Note: the PDK is modified. The flow below ran on IHP SG13G2 with a modified .lib file, in which the cells' delays, pin capacitances and power were randomly rescaled. The results are therefore not those of the original IHP SG13G2. The other PDK files (.lef, .gds, wire RC) are unchanged.

$ cat src/rtl/uart_pkg.sv
`default_nettype none
// ============================================================================
// Module      : uart_pkg
// Description : UART state encoding and baud arithmetic. The transmitter
//               imports this package too, so both sides derive identical
//               bit timing.
// Revision    : 1.0 - initial release
// ============================================================================
package uart_pkg;

    localparam int DATA_BITS = 8;

    typedef enum logic [2:0] {
        IDLE   = 3'd0,
        START  = 3'd1,
        DATA   = 3'd2,
        PARITY = 3'd3,
        STOP   = 3'd4,
        BREAK  = 3'd5
    } uart_state_e;

    // Whole clocks per bit period (integer division).
    function automatic int clks_per_bit(input int clk_rate, input int baud_rate);
        return clk_rate / baud_rate;
    endfunction

    // Counter value at which the start bit is checked at its midpoint.
    function automatic int half_bit(input int cpb);
        return (cpb / 2) - 1;
    endfunction

endpackage
`default_nettype wire

$ cat src/rtl/uart_rx_sync.sv
`default_nettype none
// ============================================================================
// Module      : uart_rx_sync
// Description : Two-flop synchroniser for an asynchronous pin. Both flops
//               reset to 1, which is the idle level of a UART line.
// Revision    : 1.0 - initial release
// ============================================================================
module uart_rx_sync (
    input  logic clk,
    input  logic reset,
    input  logic d_i,
    output logic q_o
);

    logic [1:0] sync_q;

    // Shift the pin through two flops to settle metastability.
    always_ff @(posedge clk or posedge reset) begin
        if (reset) begin
            sync_q <= 2'b11;
        end else begin
            sync_q <= {sync_q[0], d_i};
        end
    end

    assign q_o = sync_q[1];

endmodule
`default_nettype wire

$ cat src/rtl/uart_rx.sv
`default_nettype none
// ============================================================================
// Module      : uart_rx
// Description : 8N1 UART receiver, LSB first, mid-bit sampling, valid/ready
//               byte output with framing-error and overrun pulses.
//               Define UART_RX_PARITY_EN for 8E1 framing with parity_err.
// Revision    : 1.0 - initial release
// ============================================================================
module uart_rx
    import uart_pkg::*;
#(
    parameter int CLK_RATE  = 12000000,
    parameter int BAUD_RATE = 115200
) (
    input  logic       clk,
    input  logic       reset,
    input  logic       rx,
    output logic [7:0] rx_data,
    output logic       rx_valid,
    input  logic       rx_ready,
    output logic       rx_busy,
    output logic       frame_err,
    output logic       overrun,
    output logic       parity_err
);

    localparam int CLKS_PER_BIT = clks_per_bit(CLK_RATE, BAUD_RATE);
    localparam int HALF_BIT     = half_bit(CLKS_PER_BIT);
    localparam int CNT_W        = $clog2(CLKS_PER_BIT);
    localparam logic [CNT_W-1:0] CNT_WRAP = CNT_W'(CLKS_PER_BIT - 1);
    localparam logic [CNT_W-1:0] CNT_HALF = CNT_W'(HALF_BIT);
    localparam logic [2:0]       LAST_BIT = 3'(DATA_BITS - 1);

    logic rxs;

    uart_rx_sync u_sync (
        .clk   (clk),
        .reset (reset),
        .d_i   (rx),
        .q_o   (rxs)
    );

    uart_state_e      state_q, state_d;
    logic [CNT_W-1:0] cnt_q, cnt_d;
    logic [2:0]       bit_q, bit_d;
    logic [7:0]       shift_q, shift_d;
    logic [7:0]       data_q, data_d;
    logic             valid_q, valid_d;
    logic             busy_q, busy_d;
    logic             ferr_q, ferr_d;
    logic             ovr_q, ovr_d;
    logic             deliver;
    logic             par_ok;

`ifdef UART_RX_PARITY_EN
    logic par_q, par_d;
    logic perr_q, perr_d;

    // Even parity: data bits plus parity bit must XOR to zero.
    assign par_ok = ~(^{shift_q, par_q});
`else
    assign par_ok = 1'b1;
`endif

    // Next-state, sampling and error-pulse logic for the receive FSM.
    always_comb begin
        state_d = state_q;
        bit_d   = bit_q;
        shift_d = shift_q;
        ferr_d  = 1'b0;
        deliver = 1'b0;
`ifdef UART_RX_PARITY_EN
        par_d   = par_q;
        perr_d  = 1'b0;
`endif
        case (state_q)
            IDLE: begin
                if (!rxs) state_d = START;
            end
            START: begin
                // A start bit that is high again at its midpoint was a glitch.
                if (cnt_q == CNT_HALF) begin
                    state_d = rxs ? IDLE : DATA;
                    bit_d   = 3'd0;
                end
            end
            DATA: begin
                if (cnt_q == CNT_WRAP) begin
                    shift_d = {rxs, shift_q[7:1]};
                    bit_d   = bit_q + 3'd1;
                    if (bit_q == LAST_BIT) begin
`ifdef UART_RX_PARITY_EN
                        state_d = PARITY;
`else
                        state_d = STOP;
`endif
                    end
                end
            end
`ifdef UART_RX_PARITY_EN
            PARITY: begin
                if (cnt_q == CNT_WRAP) begin
                    par_d   = rxs;
                    state_d = STOP;
                end
            end
`endif
            STOP: begin
                if (cnt_q == CNT_WRAP) begin
`ifdef UART_RX_PARITY_EN
                    perr_d = ~par_ok;
`endif
                    if (rxs) begin
                        deliver = par_ok;
                        state_d = IDLE;
                    end else begin
                        ferr_d  = 1'b1;
                        state_d = BREAK;
                    end
                end
            end
            BREAK: begin
                // Hold here until the line returns high so a break flags once.
                if (rxs) state_d = IDLE;
            end
            default: state_d = IDLE;
        endcase

        busy_d = (state_d != IDLE);
        // Counter restarts on every state change, otherwise free-runs and wraps.
        if (state_d != state_q)    cnt_d = '0;
        else if (cnt_q == CNT_WRAP) cnt_d = '0;
        else                        cnt_d = cnt_q + 1'b1;
    end

    // Output handshake: load a finished byte if the slot is free, else flag overrun.
    always_comb begin
        data_d  = data_q;
        valid_d = valid_q;
        ovr_d   = 1'b0;
        if (deliver) begin
            if (!valid_q || rx_ready) begin
                data_d  = shift_q;
                valid_d = 1'b1;
            end else begin
                ovr_d = 1'b1;
            end
        end else if (valid_q && rx_ready) begin
            valid_d = 1'b0;
        end
    end

    // State and datapath registers.
    always_ff @(posedge clk or posedge reset) begin
        if (reset) begin
            state_q <= IDLE;
            cnt_q   <= '0;
            bit_q   <= '0;
            shift_q <= '0;
            data_q  <= '0;
            valid_q <= 1'b0;
            busy_q  <= 1'b0;
            ferr_q  <= 1'b0;
            ovr_q   <= 1'b0;
        end else begin
            state_q <= state_d;
            cnt_q   <= cnt_d;
            bit_q   <= bit_d;
            shift_q <= shift_d;
            data_q  <= data_d;
            valid_q <= valid_d;
            busy_q  <= busy_d;
            ferr_q  <= ferr_d;
            ovr_q   <= ovr_d;
        end
    end

`ifdef UART_RX_PARITY_EN
    // Parity bit capture and parity-error pulse.
    always_ff @(posedge clk or posedge reset) begin
        if (reset) begin
            par_q  <= 1'b0;
            perr_q <= 1'b0;
        end else begin
            par_q  <= par_d;
            perr_q <= perr_d;
        end
    end

    assign parity_err = perr_q;
`else
    assign parity_err = 1'b0;
`endif

    assign rx_data   = data_q;
    assign rx_valid  = valid_q;
    assign rx_busy   = busy_q;
    assign frame_err = ferr_q;
    assign overrun   = ovr_q;

endmodule
`default_nettype wire

$ cat config.mk
export PLATFORM = ihp-sg13g2
export DESIGN_NAME = uart_rx
export DESIGN_NICKNAME = d
export VERILOG_FILES = /design/src/rtl/uart_pkg.sv /design/src/rtl/uart_rx_sync.sv /design/src/rtl/uart_rx.sv
export SDC_FILE = /design/constraint.sdc
export NUM_CORES = 1
export LEC_CHECK = 0
export BUFFER_PORTS_ARGS = -buffer_cell sg13g2_buf_2
export CAP_MARGIN = 20
export CORE_UTILIZATION = 38
export CTS_CLUSTER_DIAMETER = 50
export DETAILED_ROUTE_END_ITERATION = 7
export HOLD_SLACK_MARGIN = 0.06
export LIB_FILES = /design/modified/sg13g2_stdcell_typ_1p20V_25C.lib
export PLACE_DENSITY = 0.59
export SETUP_SLACK_MARGIN = 0.4
export SLEW_MARGIN = 5
export SYNTH_ARGS = -nofsm -noshare
export SYNTH_HDL_FRONTEND = slang
export SYNTH_HIERARCHICAL = 1
export SYNTH_SLANG_ARGS = --single-unit
$ cat constraint.sdc
create_clock -name clk -period 3.75 [get_ports clk]
set_input_delay 0.75 -clock clk [delete_from_list [all_inputs] [get_ports clk]]
set_output_delay 0.75 -clock clk [all_outputs]
set_load 0.1 [all_outputs]
$ cat ihp-sg13g2_excerpts/config.mk
# From ihp-sg13g2/config.mk (excerpt)
# The design's config.mk overrides what is set with ?=.
export DONT_USE_CELLS += \
sg13g2_lgcp_1 \
sg13g2_sighold \
sg13g2_slgcp_1 \
sg13g2_dfrbp_2
export MIN_ROUTING_LAYER    ?= Metal2
export MAX_ROUTING_LAYER    ?= Metal5
$ cat ihp-sg13g2_excerpts/tech.lef
# From ihp-sg13g2/lef/sg13g2_tech.lef (excerpt)
LAYER Metal1
  TYPE ROUTING ;
  DIRECTION HORIZONTAL ;
  PITCH 0.42 ;
  WIDTH 0.16 ;
END Metal1
LAYER Metal2
  TYPE ROUTING ;
  DIRECTION VERTICAL ;
  PITCH 0.48 ;
  WIDTH 0.20 ;
END Metal2
LAYER Metal3
  TYPE ROUTING ;
  DIRECTION HORIZONTAL ;
  PITCH 0.42 ;
  WIDTH 0.20 ;
END Metal3
LAYER Metal4
  TYPE ROUTING ;
  DIRECTION VERTICAL ;
  PITCH 0.48 ;
  WIDTH 0.20 ;
END Metal4
LAYER Metal5
  TYPE ROUTING ;
  DIRECTION HORIZONTAL ;
  PITCH 0.42 ;
  WIDTH 0.20 ;
END Metal5
# From ihp-sg13g2/lef/sg13g2_stdcell.lef (excerpt)
SITE CoreSite
  CLASS CORE ;
  SIZE 0.48 BY 3.78 ;
END CoreSite
$ cat ihp-sg13g2_excerpts/setRC.tcl
# From ihp-sg13g2/setRC.tcl (excerpt)
# Resistance in kohm and capacitance in pF, per um of wire. Final timing uses extracted values instead.
set_layer_rc -layer Metal2 -resistance 2.53519E-03 -capacitance 1.69121E-04
set_layer_rc -layer Metal3 -resistance 1.54329E-03 -capacitance 1.82832E-04
set_layer_rc -layer Metal4 -resistance 6.31424E-04 -capacitance 1.66454E-04
set_layer_rc -layer Metal5 -resistance 6.84051E-04 -capacitance 8.57431E-05
set_wire_rc -signal -resistance 2.07259E-03 -capacitance 1.73072E-04
set_wire_rc -clock -resistance 2.48603E-03 -capacitance 1.44812E-04
$ cat ihp-sg13g2_excerpts/modified/cells.lib
/* Modified .lib (not the original IHP SG13G2 values) */
/* Excerpt of the modified library that the flow read. Cells: for some kinds of gate, the type with
   the most total area after synthesis (run 1). It also covers part of the worst setup path after
   layout (run 1). Delay tables are given for some arcs of that path, cut to the rows and columns
   near its slews and loads. Where several tables fit an arc's edges, the slowest sets its delay;
   tables that set no delay on this path are left out. The other tables are samples, cut to their
   first index points. Other cells, attributes and tables are omitted. */
/* /design/modified/sg13g2_stdcell_typ_1p20V_25C.lib (modified) */
library (sg13g2_stdcell_typ_1p20V_25C) {
  delay_model : table_lookup;
  capacitive_load_unit (1,pf);
  leakage_power_unit : "1pW";
  time_unit : "1ns";
  voltage_unit : "1V";
  nom_voltage : 1.2;
  power_lut_template (POWER_7x7ds1) {
    variable_1 : input_transition_time;
    variable_2 : total_output_net_capacitance;
  }
  lu_table_template (TIMING_DELAY_7x7ds1) {
    variable_1 : input_net_transition;
    variable_2 : total_output_net_capacitance;
  }
  power_lut_template (passive_POWER_7x1ds1) {
    variable_1 : input_transition_time;
  }
  cell (sg13g2_a21oi_1) {
    area : 9.072;
    cell_leakage_power : 195.756;
    pin (Y) {
      direction : "output";
      function : "!((A1*A2)+B1)";
      timing () {
        related_pin : "A1";
        timing_sense : negative_unate;
        timing_type : combinational;
        cell_rise (TIMING_DELAY_7x7ds1) {
          index_1 ("0.0186, 0.0966, 0.174");
          index_2 ("0.001, 0.0234, 0.039");
          values ( \
            "0.0623906, 0.237675, 0.357419", \
            "0.0966216, 0.280845, 0.401153", \
            "0.11536, 0.317141, 0.43898" \
          );
        }
      }
    }
    pin (A1) {
      direction : "input";
      capacitance : 0.00355643;
    }
    pin (A2) {
      direction : "input";
      capacitance : 0.0035984;
    }
    pin (B1) {
      direction : "input";
      capacitance : 0.00339638;
    }
  }
  cell (sg13g2_and2_1) {
    area : 9.072;
    cell_leakage_power : 229.809;
    pin (X) {
      direction : "output";
      function : "(A*B)";
      timing () {
        related_pin : "A";
        timing_sense : positive_unate;
        timing_type : combinational;
        cell_rise (TIMING_DELAY_7x7ds1) {
          index_1 ("0.0186, 0.0966");
          index_2 ("0.001, 0.0234, 0.039");
          values ( \
            "0.126628, 0.258007, 0.341479", \
            "0.188111, 0.321348, 0.404676" \
          );
        }
      }
    }
    pin (A) {
      direction : "input";
      capacitance : 0.00251713;
    }
    pin (B) {
      direction : "input";
      capacitance : 0.00251076;
    }
  }
  cell (sg13g2_buf_1) {
    area : 7.2576;
    pin (X) {
      direction : "output";
      function : "A";
      timing () {
        related_pin : "A";
        timing_sense : positive_unate;
        timing_type : combinational;
        cell_rise (TIMING_DELAY_7x7ds1) {
          index_1 ("0.0966, 0.174, 0.3294, 0.6408");
          index_2 ("0.0234, 0.039");
          values ( \
            "0.185043, 0.239165", \
            "0.211766, 0.265785", \
            "0.251353, 0.305271", \
            "0.30877, 0.362225" \
          );
        }
      }
    }
    pin (A) {
      direction : "input";
      capacitance : 0.0026708;
    }
  }
  cell (sg13g2_buf_4) {
    area : 14.5152;
    cell_leakage_power : 377.836;
    pin (X) {
      direction : "output";
      function : "A";
    }
    pin (A) {
      direction : "input";
      capacitance : 0.00436854;
    }
  }
  cell (sg13g2_dfrbpq_1) {
    area : 48.9888;
    cell_leakage_power : 1056.77;
    pin (Q) {
      direction : "output";
      function : "IQ";
      timing () {
        related_pin : "CLK";
        timing_sense : non_unate;
        timing_type : rising_edge;
        cell_rise (TIMING_DELAY_7x7ds1) {
          index_1 ("0.0186, 0.0966, 0.174");
          index_2 ("0.0234, 0.039, 0.0648");
          values ( \
            "0.412094, 0.492662, 0.62634", \
            "0.483046, 0.563829, 0.696842", \
            "0.530565, 0.611328, 0.74432" \
          );
        }
      }
    }
    pin (CLK) {
      direction : "input";
      capacitance : 0.00249271;
      internal_power () {
        rise_power (passive_POWER_7x1ds1) {
          index_1 ("0.0186, 0.0966");
          values ( \
            "0.0192214, 0.0185493" \
          );
        }
      }
    }
    pin (D) {
      direction : "input";
      capacitance : 0.00127766;
    }
    pin (RESET_B) {
      direction : "input";
      capacitance : 0.00457799;
    }
    ff (IQ,IQN) {
      clear : "RESET_B'";
      clocked_on : "CLK";
      next_state : "D";
    }
  }
  cell (sg13g2_inv_1) {
    area : 5.4432;
    cell_leakage_power : 140.497;
    pin (Y) {
      direction : "output";
      function : "!(A)";
      timing () {
        related_pin : "A";
        timing_sense : negative_unate;
        timing_type : combinational;
        cell_rise (TIMING_DELAY_7x7ds1) {
          index_1 ("0.0186, 0.0966");
          index_2 ("0.001, 0.0234");
          values ( \
            "0.0357826, 0.147721", \
            "0.0693101, 0.221639" \
          );
        }
      }
    }
    pin (A) {
      direction : "input";
      capacitance : 0.00369901;
    }
  }
  cell (sg13g2_mux2_1) {
    area : 18.144;
    cell_leakage_power : 497.605;
    pin (X) {
      direction : "output";
      function : "(!S*A0)+(S*A1)";
      timing () {
        related_pin : "S";
        timing_sense : negative_unate;
        timing_type : combinational;
        when : "(A0 * !A1)";
        cell_rise (TIMING_DELAY_7x7ds1) {
          index_1 ("0.3294, 0.6408, 1.263");
          index_2 ("0.001, 0.0234, 0.039");
          values ( \
            "0.218865, 0.295187, 0.343235", \
            "0.263578, 0.340162, 0.388216", \
            "0.320511, 0.397671, 0.445818" \
          );
        }
      }
      internal_power () {
        related_pin : "S";
        rise_power (POWER_7x7ds1) {
          index_1 ("0.0186, 0.0966");
          index_2 ("0.001, 0.0234, 0.039");
          values ( \
            "0.0143413, 0.0149426, 0.0149861", \
            "0.014197, 0.0147678, 0.0148601" \
          );
        }
      }
    }
    pin (A0) {
      direction : "input";
      capacitance : 0.00283616;
    }
    pin (A1) {
      direction : "input";
      capacitance : 0.0029423;
    }
    pin (S) {
      direction : "input";
      capacitance : 0.00515132;
    }
  }
  cell (sg13g2_nand2_1) {
    area : 7.2576;
    cell_leakage_power : 86.1203;
    pin (Y) {
      direction : "output";
      function : "!(A*B)";
    }
    pin (A) {
      direction : "input";
      capacitance : 0.00282821;
    }
    pin (B) {
      direction : "input";
      capacitance : 0.00291856;
    }
  }
  cell (sg13g2_nand3_1) {
    area : 9.072;
    pin (Y) {
      direction : "output";
      function : "!(A*B*C)";
      timing () {
        related_pin : "A";
        timing_sense : negative_unate;
        timing_type : combinational;
        cell_fall (TIMING_DELAY_7x7ds1) {
          index_1 ("0.0186, 0.0966, 0.174");
          index_2 ("0.039, 0.0648");
          values ( \
            "0.311569, 0.486681", \
            "0.354168, 0.529698", \
            "0.396462, 0.57232" \
          );
        }
      }
    }
    pin (A) {
      direction : "input";
      capacitance : 0.00282217;
    }
    pin (B) {
      direction : "input";
      capacitance : 0.0029493;
    }
    pin (C) {
      direction : "input";
      capacitance : 0.00291959;
    }
  }
  cell (sg13g2_nor2_1) {
    area : 7.2576;
    cell_leakage_power : 184.09;
    pin (Y) {
      direction : "output";
      function : "!(A+B)";
    }
    pin (A) {
      direction : "input";
      capacitance : 0.00380085;
    }
    pin (B) {
      direction : "input";
      capacitance : 0.00364882;
    }
  }
  cell (sg13g2_nor3_2) {
    area : 16.3296;
    pin (Y) {
      direction : "output";
      function : "!(A+B+C)";
      timing () {
        related_pin : "B";
        timing_sense : negative_unate;
        timing_type : combinational;
        cell_rise (TIMING_DELAY_7x7ds1) {
          index_1 ("0.174, 0.3294, 0.6408");
          index_2 ("0.001, 0.0468");
          values ( \
            "0.156746, 0.490259", \
            "0.183944, 0.565761", \
            "0.218139, 0.693205" \
          );
        }
      }
    }
    pin (A) {
      direction : "input";
      capacitance : 0.00719961;
    }
    pin (B) {
      direction : "input";
      capacitance : 0.00718975;
    }
    pin (C) {
      direction : "input";
      capacitance : 0.00696481;
    }
  }
  cell (sg13g2_o21ai_1) {
    area : 9.072;
    cell_leakage_power : 167.165;
    pin (Y) {
      direction : "output";
      function : "!((A1+A2)*B1)";
      timing () {
        related_pin : "A1";
        timing_sense : negative_unate;
        timing_type : combinational;
        cell_rise (TIMING_DELAY_7x7ds1) {
          index_1 ("0.0186, 0.0966");
          index_2 ("0.001, 0.0234");
          values ( \
            "0.133015, 0.445018", \
            "0.189743, 0.509504" \
          );
        }
      }
      internal_power () {
        related_pin : "B1";
        rise_power (POWER_7x7ds1) {
          index_1 ("0.0186, 0.0966");
          index_2 ("0.001, 0.0234");
          values ( \
            "0.00310705, 0.00404926", \
            "0.00282568, 0.00361624" \
          );
        }
      }
    }
    pin (A1) {
      direction : "input";
      capacitance : 0.00330412;
    }
    pin (A2) {
      direction : "input";
      capacitance : 0.00327379;
    }
    pin (B1) {
      direction : "input";
      capacitance : 0.00314544;
    }
  }
  cell (sg13g2_or2_1) {
    area : 9.072;
    cell_leakage_power : 187.279;
    pin (X) {
      direction : "output";
      function : "(A+B)";
      timing () {
        related_pin : "A";
        timing_sense : positive_unate;
        timing_type : combinational;
        cell_rise (TIMING_DELAY_7x7ds1) {
          index_1 ("0.0186, 0.0966, 0.174");
          index_2 ("0.001, 0.0234, 0.039");
          values ( \
            "0.0817317, 0.177394, 0.240372", \
            "0.135619, 0.232041, 0.295095", \
            "0.170371, 0.268053, 0.331048" \
          );
        }
      }
    }
    pin (A) {
      direction : "input";
      capacitance : 0.00286375;
    }
    pin (B) {
      direction : "input";
      capacitance : 0.00266466;
    }
  }
  cell (sg13g2_tielo) {
    area : 7.2576;
    cell_leakage_power : 93.1353;
    pin (L_LO) {
      direction : "output";
      function : "0";
    }
  }
  cell (sg13g2_xnor2_1) {
    area : 14.5152;
    cell_leakage_power : 239.563;
    pin (Y) {
      direction : "output";
      function : "!(A^B)";
      timing () {
        related_pin : "A";
        timing_sense : non_unate;
        timing_type : combinational;
        cell_rise (TIMING_DELAY_7x7ds1) {
          index_1 ("0.0186, 0.0966, 0.174");
          index_2 ("0.001, 0.0234, 0.039");
          values ( \
            "0.0728908, 0.249796, 0.370305", \
            "0.109797, 0.292901, 0.413898", \
            "0.132723, 0.330132, 0.452174" \
          );
        }
      }
    }
    pin (A) {
      direction : "input";
      capacitance : 0.00657749;
    }
    pin (B) {
      direction : "input";
      capacitance : 0.00595332;
    }
  }
}
Results with the modified .lib:
# Yosys cells after proc, flatten, opt, wreduce, memory -nomap -nowiden
# Cells that the tools add are included.
[totals]
reg_bits = 35
output_inout_bits = 13
inputBits = 4
latchBits = 0
ramBits = 0
mem_bits_ro = 0
word_cells = 59
n_memories = 0
[op_classes]
n_addsub = 2
mul = 0
div_mod_pow = 0
n_lt_le_gt_ge = 0
muxes = 25
n_reduce_logical = 11
n_bitwise = 0
n_shift = 0
n_eq_ne = 11
[ops]
columns = ["op", "count"]
rows = [
  ["$mux W3", 9],
  ["$pmux W3 S5", 1],
  ["$mux W7", 2],
  ["$mux W1", 11],
  ["$eq A3 B3 Y1 const B", 3],
  ["$add A7 B1 Y7 const B", 1],
  ["$eq A7 B6 Y1 const B", 1],
  ["$eq A7 B7 Y1 const B", 1],
  ["$pmux W3 S2", 1],
  ["$reduce_and A2 Y1", 3],
  ["$ne A2 B2 Y1 const B", 2],
  ["$reduce_bool A2 Y1", 2],
  ["$add A3 B1 Y3 const B", 1],
  ["$eq A3 B1 Y1 const B", 1],
  ["$eq A3 B2 Y1 const B", 1],
  ["$logic_not A3 Y1", 1],
  ["$ne A3 B3 Y1", 1],
  ["$reduce_and A3 Y1", 1],
  ["$reduce_bool A3 Y1", 1],
  ["$mux W2", 1],
  ["$ne A2 B1 Y1 const B", 1],
  ["$logic_and A1 B1 Y1", 1],
  ["$logic_not A1 Y1", 1],
  ["$logic_or A1 B1 Y1", 1],
]

# Longest topological paths before layout
# Gate-level depths: netlist (run 1).
[depth]
word_depth = 6
depth_mapped = 7

# Modules after synthesis
# The synthesis (run 1) kept the hierarchy.
[modules_own_cells]
columns = ["mod", "n_inst", "seq_area_each_um2", "area_per_inst_um2", "cells_each"]
rows = [
  ["uart_rx", 1, 1616.6, 2756.0, 143],
  ["uart_rx_sync", 1, 98.0, 119.8, 5],
]

# Worst setup path after synthesis (run 1)
# No wires, ideal clock.
[synth_timing]
kind = "register to register"
from = "register cnt_q[0]"
to = "register state_q[0]"
required_time_ns = 3.520
path_buffers = 0
t_arrival_ns = 1.636
setup_time_ns = 0.230
slack_ns = 1.885
synth_period_minus_slack_ns = 1.865
stages_incl_launch_ff = 6
path_cell_list = "dfrbpq_1 -> nand4_1 -> nor3_2 -> nor2_1 -> o21ai_1 -> and2_1"
[synth_via]
elab_chain_cells = 3
[synth_lines]
columns = ["item", "line_no", "text"]
rows = [
  ["from (decl)", "uart_rx.sv:44", "logic [CNT_W-1:0] cnt_q, cnt_d;"],
  ["from (signal assigned)", "uart_rx.sv:167", "cnt_q <= cnt_d;"],
  ["$eq A7 B7 Y1 / $eq A7 B6 Y1 (equally long branches)", "uart_rx.sv:88, uart_rx.sv:109, uart_rx.sv:82", ""],
  ["$mux W3 (on tied branches)", "uart_rx.sv:109, uart_rx.sv:82, uart_rx.sv:88", ""],
  ["$pmux W3 S5 *", "uart_rx.sv:76", "case (state_q)"],
  ["via state_d[0]", "uart_rx.sv:43", "uart_state_e state_q, state_d;"],
  ["to (signal assigned)", "uart_rx.sv:166", "state_q <= state_d;"],
  ["to (decl)", "uart_rx.sv:43", ""],
]
# The timed path passes the listed nets; every way through them passes the cells marked *.
# A chain may end at the register's enable or synchronous reset.

# Worst setup path after layout (run 1)
[layout_timing]
from = "register cnt_q[0]"
to = "register data_q[3], in the netlist rx_data[3]"
[layout_via]
elab_chain_cells = 4
[layout_lines]
columns = ["item", "line_no", "text"]
rows = [
  ["$eq A7 B7 Y1", "uart_rx.sv:109", "if (cnt_q == CNT_WRAP) begin"],
  ["$mux W1", "uart_rx.sv:109", ""],
  ["$mux W1", "uart_rx.sv:76", ""],
  ["$reduce_and A2 Y1 (no source line)", "n/a", ""],
  ["to (signal assigned)", "uart_rx.sv:170", "data_q <= data_d;"],
  ["to (decl)", "uart_rx.sv:47", "logic [7:0] data_q, data_d;"],
]
# Every way passes these cells.

# Cells and area after synthesis (run 1), for the excerpt's cell types
[synth_cells_by_type]
columns = ["cell_type", "count", "total_area_um2"]
rows = [
  ["dfrbpq_1", 35, 1714.6],
  ["mux2_1", 16, 290.3],
  ["o21ai_1", 14, 127.0],
  ["nand2_1", 12, 87.1],
  ["nand3_1", 8, 72.6],
  ["nor2_1", 10, 72.6],
  ["a21oi_1", 6, 54.4],
  ["xnor2_1", 3, 43.5],
  ["inv_1", 7, 38.1],
  ["buf_4", 2, 29.0],
  ["or2_1", 3, 27.2],
  ["and2_1", 2, 18.1],
  ["nor3_2", 1, 16.3],
  ["buf_1", 1, 7.3],
  ["tielo", 1, 7.3],
  ["other types (11)", 27, 270.3],
  ["all cells", 148, 2875.8],
]

# Slew, load and delay along the final worst setup path (run 1)
# Extracted parasitics: loads include the wires, and delays are computed at the effective capacitance, not at the whole load.
[layout_launch]
kind = "register to register"
launch_clock_arrival_ns = 0.2981
[layout_path_arcs]
columns = ["cell_type", "pins", "edge_in_out", "wire_delay_in_ns", "in_slew_ns", "output_load_pF", "arc_delay_ns"]
rows = [
  ["dfrbpq_1", "CLK -> Q", "rise -> rise", 0.0000, 0.0516, 0.0292, 0.4722],
  ["nand4_1", "A -> Y", "rise -> fall", 0.0002, 0.2310, 0.0180, 0.3115],
  ["nor3_2", "B -> Y", "fall -> rise", 0.0002, 0.2836, 0.0234, 0.3556],
  ["buf_1", "A -> X", "rise -> rise", 0.0006, 0.3006, 0.0313, 0.2712],
  ["nand3_1", "A -> Y", "rise -> fall", 0.0001, 0.1668, 0.0559, 0.5064],
  ["mux2_1", "S -> X", "fall -> rise", 0.0013, 0.5433, 0.0040, 0.2600],
]
[layout_path_end]
t_arrival_ns = 2.4773
required_time_ns = 3.8243
slack_ns = 1.3470

Results with the modified .lib:
==> results.cfg, run 1 <==
[min_path]
hold_path_depth = 0
hold_class = register to register

[synth]
synthCells = 148
avgSynthCellArea_um2 = 19.43
synthesis.nets = 152
syn_area_mm2 = 0.002876
ys_ff_latch = 35
ys_seq_area_share_pct = 59.62
yosysWarnings = 4
ys_types = 26

[detailed_routing]
routedWlPerCell_um = 22.96
ant_nets = 0
first_pass_iters = 4
wirelength_mm = 4.179
drc = 0
vias = 1102
vias_per_cell = 6.055
drt-initial-drc-count = 56

[clocking]
path_clk_slew_ns = 0.05
cts_resized = 0
cts_buffers = 9
cts_max_level = 3
clk_latency_ns = 0.30
clockBufferDepth = 2
post-cts-setup-buffers = 0
clock_sinks = 35
cts_root_buf = buf_4
cts_tree = built
cts_hold_buf = 0

[status]
status = complete, no violations

[worst_setup_path]
worstReg2RegStart = cnt_q[0]
crit_path_max_fanout = 8
reg2reg_to = rx_data[3]
crit_end = rx_data[3]
end_kind = register
crit_type = register to register
reg2reg_setup_slack_ns = 1.35
worstPathArrival_ns = 2.48
reg2reg_depth = 5
crit_start = cnt_q[0]
required_ns = 3.82
cp-start-kind = register

[floorplan]
start_util_pct = 40.03
die_x_um = 122.0
fp.dieH_um = 122.0
taps = 0
row_count = 22
coreArea_mm2 = 0.007185
die_area_mm2 = 0.01488
boundaryPins = 17

[timing]
rsz0062_at_grt = no
worst_pin_slew_ns = 0.5515
tns_ns = 0
period_needed_ns = 2.403
max_freq_mhz = 416.2
period_share_pct = 64.08
setup_violations = 0
skew_ns = 0.005210
finalMaxSlewViolations = 0
drv_fanout = 0
finalHoldViolations = 0
postLayoutSetupSlackWorst_ns = 1.347
slew_headroom_pct = 78.00

[place]
io_buffers = 15
place_hpwl_mm = 2.956
dpl_cell_area_mm2 = 0.003030
gp_congestion = 0.4566
dp_cells = 168
pre_cts_slack_ns = 1.340

[pwr]
p_per_area_mw_per_mm2 = 406.9
cellLeakagePower_nw = 430.8
peakVddDrop_uv = 2632

[layout]
stdcell_count = 182
synthToLayoutAreaGrowth_pct = 11.17
mostFrequentLayoutCells = dfrbpq_1, mux2_1, buf_1, buf_2, o21ai_1
final_nets = 183
drive_above_1_share_pct = 15.93
layout_commonest_cell = dfrbpq_1
diodes = 0
n_fill_cell = 430
final_area_mm2 = 0.003197
finalCoreUtilization_pct = 44.49

[grt]
grt.total_usage_pct = 4.345
grt_pass1_vias = 1126
grt_pass1_wl_mm = 6.847
grt_antenna_before_repair = 0
grt_max_degree = 9
globalRouteOverflowTotal = 0

[flow_run]
drv_cap = 0
## per-layer routing
layer | wire, um | track usage [%]
Metal2 | 2129 | 10.64
Metal3 | 1952 | 7.138
Metal4 | 97 | 0
Metal5 | 0 | 0
## synthesized netlist by cell type
cell	instances	share of area [%]
nor2_1	10	2.5
mux2_1	16	10
mux2_2	1	0.69
buf_1	1	0.25
and2_1	2	0.63
nor4_1	1	0.38
nand3_1	8	2.5
buf_2	2	0.63
nand2_1	12	3.0
nor3_2	1	0.57
nor2b_1	4	1.3
xor2_1	1	0.50
inv_2	3	0.76
nor3_1	5	1.6
buf_4	2	1.0
or2_1	3	0.95
inv_1	7	1.3
tielo	1	0.25
o21ai_1	14	4.4
a21oi_1	6	1.9
xnor2_1	3	1.5
nand2b_1	4	1.3
a22oi_1	1	0.38
nand4_1	4	1.5
dfrbpq_1	35	60
and3_1	1	0.44
## registers in the layout, indices dropped and copies added, names as in the netlist
name and count:
overrun 1, rx_valid 1, rx_data 8, state_q 3
u_sync/sync_q 2, rx_busy 1, shift_q 8, cnt_q 7
frame_err 1, bit_q 3
## worst max-delay path, stage by stage, from the launching register on
cell      delay (ns)
dfrbpq_1        0.47
nand4_1         0.31
nor3_2          0.36
buf_1           0.27
nand3_1         0.51
mux2_1          0.26
## metrics by stage
stage | power (W) | hold WS (ns)
global route | 0.001334 | 0.3869
detailed placement | 0.001099 | 0.3498
global placement | 0.001097 | 0.3561
floorplan | 0.001083 | 0.3483
finish | 0.001301 | 0.3749
CTS | 0.001306 | 0.3767
## worst min path at each step
stage | from | to | slack, ns
final | u_sync/sync_q[0] | u_sync/sync_q[1] | 0.37
after global routing | u_sync/sync_q[0] | u_sync/sync_q[1] | 0.39
after CTS | u_sync/sync_q[0] | u_sync/sync_q[1] | 0.38
after detailed placement | u_sync/sync_q[0] | u_sync/sync_q[1] | 0.35
after global placement | u_sync/sync_q[0] | u_sync/sync_q[1] | 0.36
after floorplan | u_sync/sync_q[0] | u_sync/sync_q[1] | 0.35
## where the power goes
part	switching, W	internal [W]	total [W]
Clock	0.0000868	0.000126	0.000213
Combinational	0.0000521	0.0000550	0.000107
Sequential	0.0000267	0.000954	0.000981
## layout make-up
type                            instances  area, um2  share of cell area, %
Inverter                               10      59.88                  1.873
Tie cell                                1      7.258                 0.2270
Multi-Input combinational cell         97       1040                  32.52
Clock buffer                           14      166.9                  5.221
Sequential cell                        35       1715                  53.63
Timing Repair Buffer                   25      208.7                  6.527
## cell families (layout without fill, tap and decap cells)
family / count (synthesis) / count (layout) / share of synthesized area (%)
buffers and inverters: 15 / 49 / 3.975
other: 1 / 1 / 0.2524
multiplexers: 17 / 17 / 10.79
XOR/XNOR: 4 / 4 / 2.019
AO/OA/AOI/OAI: 21 / 21 / 6.686
AND/OR/NAND/NOR: 55 / 55 / 16.66
flip-flops: 35 / 35 / 59.62
Note: power is estimated with default switching activity, not from simulation.
==> run 2: changes to the inputs <==
--- a/config.mk
+++ b/config.mk
@@ -12,7 +12,7 @@
 export DETAILED_ROUTE_END_ITERATION = 7
 export HOLD_SLACK_MARGIN = 0.06
 export LIB_FILES = /design/modified/sg13g2_stdcell_typ_1p20V_25C.lib
-export PLACE_DENSITY = 0.59
+export PLACE_DENSITY = 0.61
 export SETUP_SLACK_MARGIN = 0.4
 export SLEW_MARGIN = 5
 export SYNTH_ARGS = -nofsm -noshare
==> constraint.sdc (replaced) <==
create_clock -name clk -period 2.02 [get_ports clk]
set_input_delay 0.404 -clock clk [delete_from_list [all_inputs] [get_ports clk]]
set_output_delay 0.404 -clock clk [all_outputs]
set_load 0.1 [all_outputs]
Results with the modified .lib:
==> run 2 against run 1 <==
- sequential cell count unchanged
- worst setup slack got worse by 1.2 ns
- non-clock buffer count is 30 higher
- utilization rose by 5.3 points
- wire length grew 14%
- sequential power up 86%
- power up 95%
- count of clock-buffer cells in the layout up 2
==> results.cfg, run 2 (same netlist as run 1, synthesis figures left out) <==
[layout]
final_nets = 213
layout_commonest_cell = buf_1
diodes = 0
mostFrequentLayoutCells = buf_1, dfrbpq_1, buf_2, mux2_1, o21ai_1
synthToLayoutAreaGrowth_pct = 24.35
drive_above_1_share_pct = 31.31
n_fill_cell = 410

[worst_setup_path]
crit_type = register to register
path_cells = nand2b_1, nor3_2, buf_1, nor2_1, o21ai_1, and2_1
reg2reg_setup_slack_ns = 0.16
worstReg2RegStart = cnt_q[4]
worstPathArrival_ns = 1.93
path_buf_inv = 1
crit_start = cnt_q[4]
slowest_stage = dfrbpq_1
end_kind = register
required_ns = 2.09
critPathMaxStageDelay_ns = 0.40
cp-start-kind = register
cp_top_family = simple AND/OR/NAND/NOR gates
crit_path_max_fanout = 4

[floorplan]
die_x_um = 122.0
row_count = 22
die_area_mm2 = 0.01488
fp.dieH_um = 122.0
start_util_pct = 40.03
coreArea_mm2 = 0.007185
boundaryPins = 17
taps = 0

[clocking]
clockBufferDepth = 2
cts_hold_buf = 0
cts_buffers = 9
cts_root_buf = buf_4
cts_max_level = 3
path_clk_slew_ns = 0.06
cts_tree = built
clk_latency_ns = 0.29
clock_sinks = 35

[timing]
rsz0062_at_grt = yes
max_freq_mhz = 537.4
setup_violations = 0
worst_pin_slew_ns = 0.3048
hold_slack_ns = 0.2857
finalMaxSlewViolations = 0
skew_ns = 0.01015
postLayoutSetupSlackWorst_ns = 0.1591
period_needed_ns = 1.861
tns_ns = 0
drv_fanout = 0
slew_headroom_pct = 87.85
finalHoldViolations = 0
period_share_pct = 92.12

[place]
io_buffers = 15
gp_congestion = 0.4753
pre_cts_slack_ns = -0.03382
place_hpwl_mm = 3.330

[grt]
metal4_usage_pct = 0
busiest_layer = Metal2
grt_antenna_before_repair = 0
grt_max_degree = 9
globalRouteOverflowTotal = 0
grt_pass1_wl_mm = 7.747
metal2_usage_pct = 12.64
gr-usage-metal3_pct = 7.236
grt.total_usage_pct = 4.807
grt_pass1_vias = 1287

[pwr]
peakVddDrop_uv = 5054
cellLeakagePower_nw = 400.6
finalPower_w = 0.002542
p_per_area_mw_per_mm2 = 710.9

[detailed_routing]
drt-initial-drc-count = 118
first_pass_iters = 4
routedWlPerCell_um = 22.28
wirelength_mm = 4.767
vias = 1276
ant_nets = 0
vias_per_cell = 5.963
drc = 0

[min_path]
hold_class = input port to register
hold_start = rx

[flow_run]
drv_cap = 0

[status]
status = complete, no violations
-- run 2: cell count changes in the layout (fill, tap and decap cells not counted), moves of 6 or more --
cell and change:
buf_1 +20, nor2_1 -6, dfrbpq_1 -8, dfrbpq_2 +8, nor2_2 +6, buf_2 +9
-- run 2: timing repair --
action | 4_1_cts | 5_1_grt
resized for setup | 19 | 13
endpoints found under the setup margin | 31 | 33
pin swaps | 14 | 4
setup buffers | 16 | 5
-- run 2: worst register-to-register path: stages, from the launching register on --
cell	delay, ns
dfrbpq_1	0.40
nand2b_1	0.18
nor3_2	0.26
buf_1	0.17
nor2_1	0.11
o21ai_1	0.26
and2_1	0.26
-- run 2: area by class of cell --
class / count / area [um2] / area share, %
Sequential cell: 35 / 1729 / 48.35
Multi-Input combinational cell: 97 / 1110 / 31.05
Timing Repair Buffer: 55 / 482.6 / 13.50
Clock buffer: 16 / 181.4 / 5.074
Inverter: 10 / 65.32 / 1.826
Tie cell: 1 / 7.258 / 0.2029
-- run 2: worst paths after layout --
| check | depth (start not counted) | endpoint |
|---|---|---|
| max | 6 | state_q[0] |
| min | 2 | u_sync/sync_q[0] |
| max reg2reg | 6 | state_q[0] |
| min reg2reg | 0 | u_sync/sync_q[1] |
| max in group asynchronous | 3 | shift_q[0] |
| min in group asynchronous | 2 | u_sync/sync_q[0] |
-- run 2: power breakdown --
part | internal, W | switching [W]
Sequential | 0.00179 | 0.0000352
Clock | 0.000247 | 0.000157
Combinational | 0.000160 | 0.000154
Total | 0.00220 | 0.000346
-- run 2: per-layer routing --
| layer | wire, um | vias up |
|---|---|---|
| Metal2 | 2491 | 576 |
| Metal3 | 2031 | 41 |
| Metal5 | 0 | - |
| Metal1 | - | 659 |
| Metal4 | 244 | 0 |
-- run 2: through the flow --
| stage | cells | utilization [%] | area, um2 |
|---|---|---|---|
| global placement | 177 | 43.51 | 3126 |
| global route | 214 | 49.77 | 3576 |
| CTS | 209 | 48.56 | 3489 |
| floorplan | 148 | - | 2910 |
| detailed placement | 177 | 43.51 | 3126 |
| finish | 214 | 49.77 | 3576 |
==> run 3: changes to the inputs <==
--- a/config.mk
+++ b/config.mk
@@ -7,12 +7,12 @@
 export LEC_CHECK = 0
 export BUFFER_PORTS_ARGS = -buffer_cell sg13g2_buf_2
 export CAP_MARGIN = 20
-export CORE_UTILIZATION = 38
+export CORE_UTILIZATION = 51
 export CTS_CLUSTER_DIAMETER = 50
 export DETAILED_ROUTE_END_ITERATION = 7
 export HOLD_SLACK_MARGIN = 0.06
 export LIB_FILES = /design/modified/sg13g2_stdcell_typ_1p20V_25C.lib
-export PLACE_DENSITY = 0.61
+export PLACE_DENSITY = 0.78
 export SETUP_SLACK_MARGIN = 0.4
 export SLEW_MARGIN = 5
 export SYNTH_ARGS = -nofsm -noshare
Results with the modified .lib:
==> run 3 against run 2 <==
- sequential power about the same
- register-to-register slack about the same
- clock power rose by 3%
- sequential cell count unchanged
- via count up 6.3%
- clock skew is essentially flat
- combinational power hardly changed
- cell area is 0.25% higher
- power rose by 0.86%
- hold slack lost 0.014 ns
- wire length grew 13%
- largest power group unchanged
==> results.cfg, run 3 (same netlist as run 1, synthesis figures left out) <==
[status]
status = complete, no violations

[timing]
drv_fanout = 0
postLayoutSetupSlackWorst_ns = 0.1496
setup_violations = 0
finalHoldViolations = 0
finalMaxSlewViolations = 0
hold_slack_ns = 0.2716
skew_ns = 0.01018
slew_headroom_pct = 85.55
max_freq_mhz = 534.6
rsz0062_at_grt = yes
period_share_pct = 92.60
worst_pin_slew_ns = 0.3623
period_needed_ns = 1.870

[layout]
layout_commonest_cell = buf_1
mostFrequentLayoutCells = buf_1, dfrbpq_1, buf_2, mux2_1, o21ai_1
final_nets = 215
n_fill_cell = 225
drive_above_1_share_pct = 28.70
final_area_mm2 = 0.003585
diodes = 0
synthToLayoutAreaGrowth_pct = 24.67

[worst_setup_path]
required_ns = 2.07
cp_common_cell = buf_1
crit_path_max_fanout = 3
worstPathArrival_ns = 1.92
end_kind = register
worstReg2RegStart = cnt_q[5]
crit_type = register to register
crit_start = cnt_q[5]
cp-start-kind = register
path_cells = nand4_1, nor3_2, buf_1, buf_1, buf_1, buf_1, buf_1, buf_1, nand2_2, nor2_2
slowest_stage = dfrbpq_2
critPathMaxStageDelay_ns = 0.38

[place]
io_buffers = 15
place_hpwl_mm = 3.120
pre_cts_slack_ns = -0.05699
gp_congestion = 0.4803
dpl_cell_area_mm2 = 0.003074

[clocking]
cts_root_buf = buf_4
cts_tree = built
clk_latency_ns = 0.30
clockBufferDepth = 2
clock_sinks = 35
path_clk_slew_ns = 0.06
cts_max_level = 3
cts_buffers = 9
cts_hold_buf = 0

[min_path]
hold_class = input port to register
hold_start = rx

[pwr]
p_per_area_mw_per_mm2 = 715.2
cellLeakagePower_nw = 223.6
peakVddDrop_uv = 6076

[floorplan]
boundaryPins = 17
fp.dieH_um = 110.1
row_count = 19
die_area_mm2 = 0.01212
die_x_um = 110.1
start_util_pct = 53.82
coreArea_mm2 = 0.005343
taps = 0

[grt]
grt.total_usage_pct = 6.312
grt_pass1_wl_mm = 8.344
grt_pass1_vias = 1308
grt_antenna_before_repair = 0
grt_max_degree = 9
globalRouteOverflowTotal = 0

[detailed_routing]
drt-initial-drc-count = 130
vias_per_cell = 6.282
routedWlPerCell_um = 24.99
drc = 0
wirelength_mm = 5.398
ant_nets = 0
dr_wl_metal4_um = 431
metal3_length_mm = 2.215
wl_metal2_mm = 2.751
first_pass_iters = 4
vias = 1357

[flow_run]
drv_cap = 0
==> run 3: cell types whose count changed in the layout (fill, tap and decap cells not counted) <==
cell	previous run	this run
dfrbpq_2	8	10
nand2_1	7	8
dfrbpq_1	27	25
buf_1	35	42
nor3_2	3	2
buf_2	24	17
nand2_2	5	4
buf_4	10	12
nor3_1	3	4
==> run 3: final cells by class <==
| type | instances | area [um2] | area share, % |
|---|---|---|---|
| tie cells | 1 | 7.258 | 0.2024 |
| inverters | 10 | 65.32 | 1.822 |
| multi-input cells | 97 | 1100 | 30.67 |
| clock buffers | 16 | 181.4 | 5.061 |
| repair buffers | 57 | 499.0 | 13.92 |
| flip-flops and latches | 35 | 1733 | 48.33 |
==> run 3: worst max-delay path, delay by kind of cell, from the launching register on <==
kind | cells | cell delay (ns)
AND/OR/NAND/NOR | 4 | 0.64
buffers and inverters | 6 | 0.59
flip-flops | 1 | 0.38
==> run 3: final timing paths <==
path                       slack (ns)               end  depth (start not counted)
setup / recovery                 0.15           overrun                         10
min in group asynchronous        0.47  u_sync/sync_q[0]                          2
hold / removal                   0.27  u_sync/sync_q[0]                          2
setup reg to reg                 0.15           overrun                         10
hold reg to reg                  0.38  u_sync/sync_q[1]                          0
max in group asynchronous        1.02           overrun                          3
==> run 3: metal layers <==
metal / GRT usage (%) / up-vias / share of wire [%]
Metal1: - / 665 / -
Metal2: 16.41 / 621 / 51
Metal3: 9.320 / 71 / 41
Metal4: 0.5167 / 0 / 8.0
Metal5: 0 / - / 0
==> run 3: through the flow <==
| step | setup TNS (ns) | util (%) | power (W) | cells |
|---|---|---|---|---|
| floorplan | 0 | - | 0.002029 | 148 |
| global placement | 0 | 57.52 | 0.002054 | 170 |
| detailed placement | -0.5599 | 57.52 | 0.002065 | 170 |
| CTS | 0 | 64.79 | 0.002519 | 208 |
| global route | 0 | 67.10 | 0.002633 | 216 |
| finish | 0 | 67.10 | 0.002564 | 216 |
==> run 3: timing repair <==
action / 4_1_cts / 5_1_grt
setup endpoints to repair: 31 / 33
pin swaps: 17 / 12
setup buffers: 22 / 8
cloned: 0 / 0
gates resized for setup: 15 / 13
==> run 3: report_power, final <==
part | internal [W] | switching, W | total, W
sequential | 0.00179 | 0.0000421 | 0.00183
combinational | 0.000155 | 0.000159 | 0.000313
clock | 0.000247 | 0.000170 | 0.000417
